<file path="src/rtl/fifo_param.sv">
// fifo_param: parametrised synchronous FIFO with registered or first-word-fall-through
// read, almost-full/empty thresholds, occupancy count and sticky error flags.
module fifo_param #(
    parameter int WIDTH    = 8,
    parameter int DEPTH    = 4,
    parameter int AF_LEVEL = 3,
    parameter int AE_LEVEL = 1,
    parameter int FWFT     = 0
) (
    input  logic                       clk,
    input  logic                       rst,
    input  logic [WIDTH-1:0]           data_in,
    input  logic                       wr_en,
    input  logic                       rd_en,
    input  logic                       clr_err,
    output logic [WIDTH-1:0]           data_out,
    output logic                       rd_valid,
    output logic                       full,
    output logic                       empty,
    output logic                       almost_full,
    output logic                       almost_empty,
    output logic [$clog2(DEPTH):0]     count,
    output logic                       overflow,
    output logic                       underflow
);
    localparam int AW = $clog2(DEPTH);
    localparam int CW = AW + 1;

    logic [WIDTH-1:0] mem [DEPTH];
    logic [AW-1:0]    wp_q, wp_d, rp_q, rp_d;
    logic [CW-1:0]    cnt_q, cnt_d;
    logic [WIDTH-1:0] dout_q, dout_d;
    logic             rv_q, rv_d, ovf_q, ovf_d, unf_q, unf_d;
    logic             we, re;

    // Acceptance uses only registered flags, so wr_en/rd_en never reach a flag combinationally.
    always_comb begin
        we    = wr_en & ~full;
        re    = rd_en & ~empty;
        wp_d  = we ? wp_q + 1'b1 : wp_q;
        rp_d  = re ? rp_q + 1'b1 : rp_q;
        cnt_d = cnt_q + CW'(we) - CW'(re);
        dout_d = re ? mem[rp_q] : dout_q;
        rv_d  = re;
        ovf_d = (wr_en & full) | (ovf_q & ~clr_err);
        unf_d = (rd_en & empty) | (unf_q & ~clr_err);
    end

    always_ff @(posedge clk or posedge rst) begin
        if (rst) begin
            wp_q   <= '0;
            rp_q   <= '0;
            cnt_q  <= '0;
            dout_q <= '0;
            rv_q   <= 1'b0;
            ovf_q  <= 1'b0;
            unf_q  <= 1'b0;
        end else begin
            wp_q   <= wp_d;
            rp_q   <= rp_d;
            cnt_q  <= cnt_d;
            dout_q <= dout_d;
            rv_q   <= rv_d;
            ovf_q  <= ovf_d;
            unf_q  <= unf_d;
        end
    end

    always_ff @(posedge clk) begin
        if (we) mem[wp_q] <= data_in;
    end

    assign full         = cnt_q == CW'(DEPTH);
    assign empty        = cnt_q == '0;
    assign almost_full  = cnt_q >= CW'(AF_LEVEL);
    assign almost_empty = cnt_q <= CW'(AE_LEVEL);
    assign count        = cnt_q;
    assign overflow     = ovf_q;
    assign underflow    = unf_q;
    assign data_out     = (FWFT != 0) ? mem[rp_q] : dout_q;
    assign rd_valid     = (FWFT != 0) ? ~empty : rv_q;
endmodule

</file>
<file path="config.mk">
export PLATFORM = ihp-sg13g2
export DESIGN_NAME = fifo_param
export DESIGN_NICKNAME = d
export VERILOG_FILES = /design/src/rtl/fifo_param.sv
export SDC_FILE = /design/constraint.sdc
export NUM_CORES = 1
export LEC_CHECK = 0
export BUFFER_PORTS_ARGS = -buffer_cell sg13g2_buf_1
export CAP_MARGIN = 0
export CORE_UTILIZATION = 49
export CTS_CLUSTER_DIAMETER = 150
export DETAILED_ROUTE_END_ITERATION = 10
export GPL_TIMING_DRIVEN = 0
export PLACE_DENSITY = 0.69
export SYNTH_ARGS = -nofsm -noshare
export SYNTH_HDL_FRONTEND = slang
export SYNTH_SLANG_ARGS = --single-unit
</file>
<file path="constraint.sdc">
create_clock -name clk -period 2.2 [get_ports clk]
set_input_delay 0.22 -clock clk [delete_from_list [all_inputs] [get_ports clk]]
set_output_delay 0.22 -clock clk [all_outputs]
set_load 0.01 [all_outputs]
</file>
==> results of run 1 <==
-- sequential cells by signal, indices dropped and copies added (netlist names) --
signal	cells
rp_q	2
rd_valid	1
underflow	1
wp_q	2
mem	32
data_out	8
overflow	1
count	3
-- stage by stage --
| stage | instances | setup slack [ps] | area (um2) | util [%] |
|---|---|---|---|---|
| global route | 230 | 494 | 4650 | 59.6 |
| finish | 230 | 620 | 4650 | 59.6 |
| detailed placement | 215 | 593 | 4490 | 57.5 |
| floorplan | 177 | 1020 | 4210 | - |
| global placement | 207 | 789 | 4430 | 56.8 |
| CTS | 230 | 588 | 4650 | 59.6 |
-- power by group through the flow --
stage                     registers, mW  clock network (mW)  logic (mW)
final                              2.00               0.354       0.996
after global routing               2.03               0.399        1.09
after CTS                          2.00               0.366        1.01
after detailed placement           2.02                   0        1.01
after global placement             2.01                   0       0.947
after floorplan                    2.01                   0       0.736
-- metal layers --
metal / GRT usage [%] / wire [um] / up-vias
Metal2: 15.7 / 3720 / 559
Metal5: 0 / 0 / -
Metal4: 0 / 23 / 0
Metal3: 8.31 / 2460 / 8
Metal1: - / - / 711
-- cells by family after synthesis --
kind of cell | count (synthesis)
buffers and inverters | 14
AOI/OAI and AO/OA | 9
muxes | 49
other | 1
DFF | 50
and+or+nand+nor | 18
xor gates and xnor gates | 5
-- final timing paths --
path | start | to | slack [ps] | depth (start not counted)
max | count[0] | mem[0][5] | 620 | 7
max reg2reg | count[0] | mem[0][5] | 620 | 7
min reg2reg | data_out[3] | data_out[3] | 320 | 1
min | data_in[4] | mem[2][4] | 220 | 2
max in group asynchronous | rst | data_out[6] | 1320 | 4
min in group asynchronous | rst | rd_valid | 290 | 2
-- cells in the final DEF, fill, tap and decap left out, drive strengths merged, types with 2 or more instances in the layout --
cell type and count:
buf 53, dfrbpq 50, mux2 41, tiehi 32, inv 14, mux4 8, xnor2 5, a21oi 4
nand2 3, nor3 3, nor2 3, nand2b 2, nor2b 2, a22oi 2
-- Yosys cell counts (2+ instances only) --
cell	count	area, um2
mux4_1	8	305
inv_1	7	38.1
a21oi_1	4	36.3
dfrbpq_1	50	2450
nor3_1	2	18.1
nand2_1	3	21.8
buf_1	3	21.8
a22oi_1	2	21.7
xnor2_1	5	72.6
nor2_1	2	14.5
nor2b_1	2	18.1
nand2b_1	2	18.1
mux2_1	32	581
mux2_2	9	180
-- cell type report --
type,instances,share of cell area [%]
flip-flops and latches,50,52.6
multi-input cells,81,30.5
repair buffers,38,5.93
tie cells,32,4.99
clock buffers,9,2.81
plain buffers,6,1.48
inverters,8,0.975
clock inverters,6,0.702
==> metrics.txt, run 1 <==
Post-Route Skew roughly 3.7 ps; GR Overflow Total 0; Worst Hold Class in2reg; Critical Path Sink Type register; total CTS buffers 9; P per Cell Area a little over 700 mW/mm2; Logic pwr share roughly 30%; Switch Pwr 0.724 mW; CP required 2310 ps; Syn Std Cell Area ~0.004 mm2; library cells used by synthesis 29; WP buf/inv 3; internal power 2.62 mW; initial core utilization between 50% and 60%; core area between 0.007 and 0.008 mm2; cts hold-fix bufs 0; max_cap viols 0; unrepaired setup endpoints after global routing false; Critical Path Fanout Max 8; Worst-Skew Late Latency 230 ps; slowest stage delay, CP roughly 490 ps; Pleak 224 nW; Switching Share a little over a fifth; initial antenna violation count 0; final worst path period need 1580 ps; Clock Pin Slew Worst Setup and Hold Paths around 50 ps; DRT iter0 DRCs 38; register cell area after layout 0.00245 mm2; Tcrit/Tclk final 71.8%; n_taps 0; IO Port Bufs 30; DRC Markers 0; I/O pins 31; largest family of logic cells by synthesized area multiplexers; CTS tree done; multi-input logic area around 0.0014 mm2; GRT Total Usage 5.76%; Max Fclk roughly 630 MHz; sequential share of power around three fifths; largest net degree at the start of global routing 9; status finished, final reports clean; die span in x approximately 130 um; vias per cell 5.56; clk root buf buf_4; Chip Height approximately 130 um; WL final 6200 um; Compound-Gate Fraction of Synth Area around 2.4%; Routability Congestion 0.454; setup TNS 0 ps; crit start category register; Setup Buffers After CTS 0; Primary FF master, synth dfrbpq_1; Area Overhead vs Synth 16.6%; Max-slew headroom between 70 and 80%; Seq/Total Area, Yosys between 60 and 70%; CP cell instances buf_8 > buf_1 > nor2_2 > and2_1 > buf_4 > nor4_2 > mux2_2; share of layout cells above drive strength 1 a little under an eighth; Post-Synthesis Cells approximately 150; post-synthesis mux area share 26.7%; Fin. Hold Viols 0; Worst-Margin Slew 634 ps; worst hold slack between 200 and 250 ps; FILL cells between 300 and 400; CP arrival approximately 1700 ps; Final Power roughly 3.3 mW; die area about 0.016 mm2; Avg Cell Area, Syn 27.3 um2; Bufs on Longest Clock Path 2; post-DR wirelength/cell about 27 um; Syn. warnings 1; XOR/XNOR Fraction of Synth Area approximately 1.8%; HPWL Detailed 4600 um; first-pass GRT wire length between 9000 and 10000 um; Pre-antenna DRT Iters 4; CP top delay family simple AND/OR/NAND/NOR gates; # diodes 0; critical path's slowest cell nor4_2; DRT antenna net count 0; row cnt 23; Setup Crit Path Kind reg2reg; number of global-route vias before repair ~1.4k; Sink Count 50; H-tree Lvls 3; largest vdd supply drop approximately 6.4 mV; NumNets Final ~240; max-slew violation count 0; clock network power share approximately a tenth; Final Setup Violations 0; Seq cells post-synth 50; max-fanout violation count 0; Resized cells post-CTS 0; routed vias approximately 1.3k; simple logic cell fraction of the synthesized area under 10%
Power figures use the tool's default switching activity.
==> run 2, diff against run 1 <==
--- a/config.mk
+++ b/config.mk
@@ -5,13 +5,14 @@
 export SDC_FILE = /design/constraint.sdc
 export NUM_CORES = 1
 export LEC_CHECK = 0
+export ABC_AREA = 1
 export BUFFER_PORTS_ARGS = -buffer_cell sg13g2_buf_1
 export CAP_MARGIN = 0
 export CORE_UTILIZATION = 49
 export CTS_CLUSTER_DIAMETER = 150
 export DETAILED_ROUTE_END_ITERATION = 10
 export GPL_TIMING_DRIVEN = 0
-export PLACE_DENSITY = 0.69
+export PLACE_DENSITY = 0.68
 export SYNTH_ARGS = -nofsm -noshare
 export SYNTH_HDL_FRONTEND = slang
 export SYNTH_SLANG_ARGS = --single-unit
==> constraint.sdc (replaced) <==
create_clock -name clk -period 1.6 [get_ports clk]
set_input_delay 0.16 -clock clk [delete_from_list [all_inputs] [get_ports clk]]
set_output_delay 0.16 -clock clk [all_outputs]
set_load 0.01 [all_outputs]
==> metrics.txt, run 2 <==
vias per cell 5.33 (-4.0%); clock network power share 10.8% (+0.2 points); die area 0.0162 mm2 (+3.2%); Avg Cell Area, Syn 17.4 um2 (-36%); final instance area 0.00485 mm2 (+4.3%); Synth top area share 58.8% (-2.6 points); simple logic cell fraction of the synthesized area 12.5% (+7.9 points); Cell Area, Placed 0.00469 mm2 (+4.4%); Yosys top cell by area dfrbpq_1; crit start category register; Metal4 WL 41 um (+78%); DRC Markers 0 (unchanged); Final Power 4.49 mW (+34%); most frequent cells after synthesis o21ai_1 (59), dfrbpq_1 (50), nand2_1 (34); Worst-Skew Late Latency 230 ps (about the same); sequential share of power 59.9% (+0.2 points); Resized cells post-CTS 0 (unchanged); Post-Synthesis Cells 240 (+64%); Switching Share 27.5% (+5.9 points); post-DR wirelength/cell 21.1 um (-22%); leading cell type in the layout, fill and taps excluded o21ai_1; largest family of logic cells by synthesized area compound AO/OA/AOI/OAI gates; H-tree Lvls 3 (unchanged); cts hold-fix bufs 0 (unchanged); Setup WS pre-CTS 213 ps (-380 ps); Routability Congestion 0.454 (about the same); final setup margin 182 ps (-438 ps); Critical Path Sink Type register; Area Overhead vs Synth 16.5%; library cells used by synthesis 22 (-24%); FILL cells 482 (+23%); CP arrival 1540 ps (-150 ps); post-synthesis mux area share 3.48% (-23 points); routed vias 1744 (+36%); largest net degree at the start of global routing 9 (unchanged); internal power 3.26 mW (+24%); CTS tree done; setup TNS 0 ps (unchanged); status finished, final reports clean; first-pass GRT wire length 11000 um (+14%); Setup Buffers After CTS 0 (unchanged); NumNets Final 336 (+41%); initial antenna violation count 0 (unchanged); HPWL Detailed 5390 um (+17%); DRT iter0 DRCs 55 (+45%); clk root buf buf_4; WL final 6890 um (+11%); register cell area after layout 0.00245 mm2 (unchanged); max_cap viols 0 (unchanged); Chip Height 127 um (+1.6%); DRT antenna net count 0 (unchanged); Largest Register mem; Fin. Hold Viols 0 (unchanged); Metal3 wire length 3160 um (+29%); n_taps 0 (unchanged); ranking of synthesized cells by area dfrbpq_1 (59%), o21ai_1 (13%), nand2_1 (5.9%); Pleak 233 nW (+4.1%); XOR/XNOR Fraction of Synth Area 2.09% (+0.27 points); most numerous cell in the Yosys netlist o21ai_1; unrepaired setup endpoints after global routing false; Tcrit/Tclk final 88.6% (+17 points); GRT Total Usage 6.31% (+0.55 points); max-slew violation count 0 (unchanged); Seq/Total Area, Yosys 58.8% (-2.6 points); Setup Crit Path Kind reg2reg; WL Metal2 3690 um (-0.89%); max reg flops 32 (unchanged); row cnt 24 (+4.3%); I/O pins 31 (unchanged); share of layout cells above drive strength 1 10.7% (-0.60 points); CP required 1720 ps (-590 ps); Post-Route Skew 2.63 ps (-1.08 ps); most frequent cells in the layout o21ai_1 (59), dfrbpq_1 (50), buf_1 (42); Bufs on Longest Clock Path 2 (unchanged); GR Overflow Total 0 (unchanged); Switch Pwr 1.24 mW (+71%); multi-input logic area 0.00141 mm2 (-0.77%); Worst Hold Class in2reg; total CTS buffers 9 (unchanged); Logic pwr share 29.3% (-0.4 points); number of global-route vias before repair 1822 (+28%); Syn. warnings 1 (unchanged); Final Setup Violations 0 (unchanged); Compound-Gate Fraction of Synth Area 15.7% (+13 points); Critical Path Fanout Max 8 (unchanged); Max Fclk 705 MHz (+11%); die span in x 127 um (+1.6%); core area 0.00832 mm2 (+6.6%); initial core utilization 50.1% (-1.0 points); Syn Std Cell Area 0.00417 mm2 (+4.5%); Clock Pin Slew Worst Setup and Hold Paths 50 ps (about the same); largest vdd supply drop 6.16 mV (-4.1%); IO Port Bufs 30 (unchanged); Worst-Margin Slew 261 ps (-373 ps); # diodes 0 (unchanged); final worst path period need 1420 ps (-162 ps); max-fanout violation count 0 (unchanged); Sink Count 50 (unchanged); Primary FF master, synth dfrbpq_1; Seq cells post-synth 50 (unchanged); Pre-antenna DRT Iters 4 (unchanged); Max-slew headroom 89.6% (+15 points); P per Cell Area 926 mW/mm2 (+29%)
-- run 2: critical path: stages, from the launching register on --
cell	delay (ps)
dfrbpq_1	280
nor2_2	100
a21oi_2	90
buf_8	90
buf_1	230
nand2_2	140
a21oi_1	180
nand2_2	90
nand2_2	40
nand2_2	50
nand2_2	30
-- run 2: power by group through the flow --
stage | Combinational (mW) | Sequential, mW | Clock (mW)
after floorplan | 0.910 | 2.70 | 0
after global placement | 1.25 | 2.70 | 0
after detailed placement | 1.32 | 2.72 | 0
after CTS | 1.33 | 2.70 | 0.503
after global routing | 1.49 | 2.74 | 0.547
final | 1.32 | 2.69 | 0.487
-- run 2: path summary, 6_finish.rpt --
kind                                to  cells past startpoint  startpoint  slack, ps
setup / recovery              count[2]                     10    count[1]        180
hold / removal               underflow                      3     clr_err        130
setup reg to reg              count[2]                     10    count[1]        180
hold reg to reg              mem[1][3]                      2   mem[1][3]        290
max in group asynchronous     count[0]                      4         rst        850
min in group asynchronous  data_out[7]                      2         rst        190
-- run 2: metal layers --
layer	up-vias	GRT usage [%]	share of wire, %
Metal1	958	-	-
Metal2	774	16.2	54
Metal3	12	9.80	46
Metal4	0	0	0.60
Metal5	-	0	0
-- run 2: layout make-up --
| type | instances | share of cell area, % |
|---|---|---|
| buffer | 13 | 3.14 |
| clock buffer | 9 | 2.69 |
| clock inverter | 6 | 0.673 |
| inverter | 27 | 3.10 |
| multi-input combinational | 149 | 29.0 |
| sequential | 50 | 50.5 |
| tie | 32 | 4.79 |
| timing repair buffer | 41 | 6.13 |
-- run 2: cells by family after synthesis --
kind of cell,after synthesis
xor+xnor,6
flops,50
mux,8
simple gates,64
buf+inv,40
other cells,1
compound gates,71
-- run 2: metrics by stage --
stage          utilization (%)  hold slack [ps]  std cells
2_1_floorplan                -              268        271
3_3_place_gp              55.4              278        301
3_5_place_dp              56.4              279        312
4_1_cts                   58.4              124        327
5_1_grt                   58.4              111        327
6_report                  58.4              126        327
==> run 3, diff against run 2 <==
--- a/config.mk
+++ b/config.mk
@@ -9,6 +9,7 @@
 export BUFFER_PORTS_ARGS = -buffer_cell sg13g2_buf_1
 export CAP_MARGIN = 0
 export CORE_UTILIZATION = 49
+export CTS_BUF_LIST = sg13g2_buf_2
 export CTS_CLUSTER_DIAMETER = 150
 export DETAILED_ROUTE_END_ITERATION = 10
 export GPL_TIMING_DRIVEN = 0
==> constraint.sdc (replaced) <==
create_clock -name clk -period 1.6 [get_ports clk]
set_input_delay 0.16 -clock clk [delete_from_list [all_inputs] [get_ports clk]]
set_output_delay 0.16 -clock clk [all_outputs]
set_load 0.02 [all_outputs]
==> metrics.txt, run 3 (same netlist as run 2, synthesis figures left out) <==
Tcrit/Tclk final 88.5% (-0.14 points); Setup Crit Path Kind reg2reg; row cnt 24 (unchanged); Fin. Hold Viols 0 (unchanged); NumNets Final 336 (unchanged); total CTS buffers 9 (unchanged); GR Overflow Total 0 (unchanged); final worst path period need 1420 ps (-2.30 ps); CP cell instances nor2_2 > a21oi_2 > buf_8 > buf_1 > nand2_2 > a21oi_1 > nand2_2 > nand2_2 > nand2_2 > nand2_2; setup TNS 0 ps (unchanged); GRT Total Usage 6.26% (-0.051 points); P per Cell Area 925 mW/mm2 (about the same); CP required 1750 ps (+30 ps); largest vdd supply drop 5.17 mV (-16%); die span in x 127 um (unchanged); n_taps 0 (unchanged); vias per cell 5.38 (+0.86%); Final Power 4.45 mW (-1.1%); status finished, final reports clean; initial antenna violation count 0 (unchanged); Post-Route Skew 6.20 ps (+3.57 ps); unrepaired setup endpoints after global routing false; Pleak 234 nW (+0.59%); GRT Max-Usage Layer Metal2; H-tree Lvls 3 (unchanged); Largest Register mem; Metal2 Resource Use GR 16.2% (-0.059 points); Post-Place Cells 312 (unchanged); Bufs on Longest Clock Path 2 (unchanged); HPWL Detailed 5390 um (unchanged); register cell area after layout 0.00245 mm2 (unchanged); FILL cells 484 (+0.41%); Worst Hold Class in2reg; leading cell type in the layout, fill and taps excluded o21ai_1; multi-input logic area 0.00141 mm2 (unchanged); Final Setup Violations 0 (unchanged); Post-Layout Cell Count 327 (unchanged); core area 0.00832 mm2 (unchanged); CP arrival 1570 ps (+30 ps); cts hold-fix bufs 0 (unchanged); Clock Pin Slew Worst Setup and Hold Paths 80 ps (+30 ps); largest net degree at the start of global routing 9 (unchanged); Max-slew headroom 90.1% (+0.47 points); Worst-Skew Late Latency 270 ps (+40 ps); IO Port Bufs 30 (unchanged); Setup Buffers After CTS 0 (unchanged); Pre-antenna DRT Iters 4 (unchanged); max-fanout violation count 0 (unchanged); max reg flops 32 (unchanged); Resized cells post-CTS 0 (unchanged); max-slew violation count 0 (unchanged); routing usage on Metal4 0% (unchanged); initial core utilization 50.1% (unchanged); CP top delay family simple AND/OR/NAND/NOR gates; global routing usage on Metal3 9.67% (-0.13 points); DRT iter0 DRCs 77 (+40%); post-DR wirelength/cell 21.0 um (-0.49%); max_cap viols 0 (unchanged); # diodes 0 (unchanged); WL final 6850 um (-0.49%); Routability Congestion 0.454 (unchanged); crit start category register; die area 0.0162 mm2 (unchanged); slowest stage delay, CP 300 ps (+20 ps); Sink Count 50 (unchanged); routed vias 1759 (+0.86%); Area Overhead vs Synth 15.3%; CTS tree done; Max Fclk 706 MHz (+0.16%); share of layout cells above drive strength 1 10.7% (unchanged); Worst path most repeated cell nand2_2; clk root buf buf_2; Critical Path Fanout Max 8 (unchanged); worst hold slack 87.5 ps (-38.7 ps); Critical Path Sink Type register; Worst-Margin Slew 249 ps (-11.7 ps); WP buf/inv 2 (unchanged); DRT antenna net count 0 (unchanged); most frequent cells in the layout o21ai_1 (59), dfrbpq_1 (50), buf_1 (42); Chip Height 127 um (unchanged); number of global-route vias before repair 1821 (-0.055%); first-pass GRT wire length 10900 um (-0.85%); DRC Markers 0 (unchanged); I/O pins 31 (unchanged); critical path's slowest cell dfrbpq_1
[run 3: changes by cell type in the layout (fill, tap and decap cells not counted)]
cell	previous run	this run
buf_2	7	16
buf_4	13	4
[run 3: final timing paths]
path / from / to / slack (ps) / cells past startpoint
max: count[1] / count[2] / 180 / 10
min: clr_err / underflow / 90 / 3
max reg2reg: count[1] / count[2] / 180 / 10
min reg2reg: mem[1][3] / mem[1][3] / 300 / 2
max in group asynchronous: rst / count[0] / 890 / 4
min in group asynchronous: rst / rd_valid / 160 / 2
[run 3: tightest hold or removal path, delay by kind of cell]
family	cells	cell delay (ps)
and+or+nand+nor	1	70
AOI/OAI and AO/OA	1	40
buffers and inverters	1	60
[run 3: per-stage QoR]
stage | setup WS, ps | util [%] | instance area (um2)
2_1_floorplan | 488 | - | 4390
6_report | 184 | 57.8 | 4800
5_1_grt | 9.99 | 57.8 | 4800
4_1_cts | 185 | 57.8 | 4800
3_5_place_dp | 213 | 56.4 | 4690
3_3_place_gp | 443 | 55.4 | 4610
[run 3: metal layers]
layer | routed length, um | share of wire, %
Metal5 | 43 | 0.63
Metal4 | 160 | 2.3
Metal3 | 3080 | 45
Metal2 | 3570 | 52
[run 3: area by class of cell]
cell class | instances | area share [%]
multi-input combinational | 149 | 29.3
tie | 32 | 4.83
buffer | 13 | 3.17
clock inverter | 6 | 0.680
clock buffer | 9 | 1.70
inverter | 27 | 3.13
sequential | 50 | 51.0
timing repair buffer | 41 | 6.19
[run 3: power breakdown]
group,internal (mW),switching [mW]
Clock,0.123,0.260
Combinational,0.552,0.831
Sequential,2.48,0.203
Total,3.15,1.29
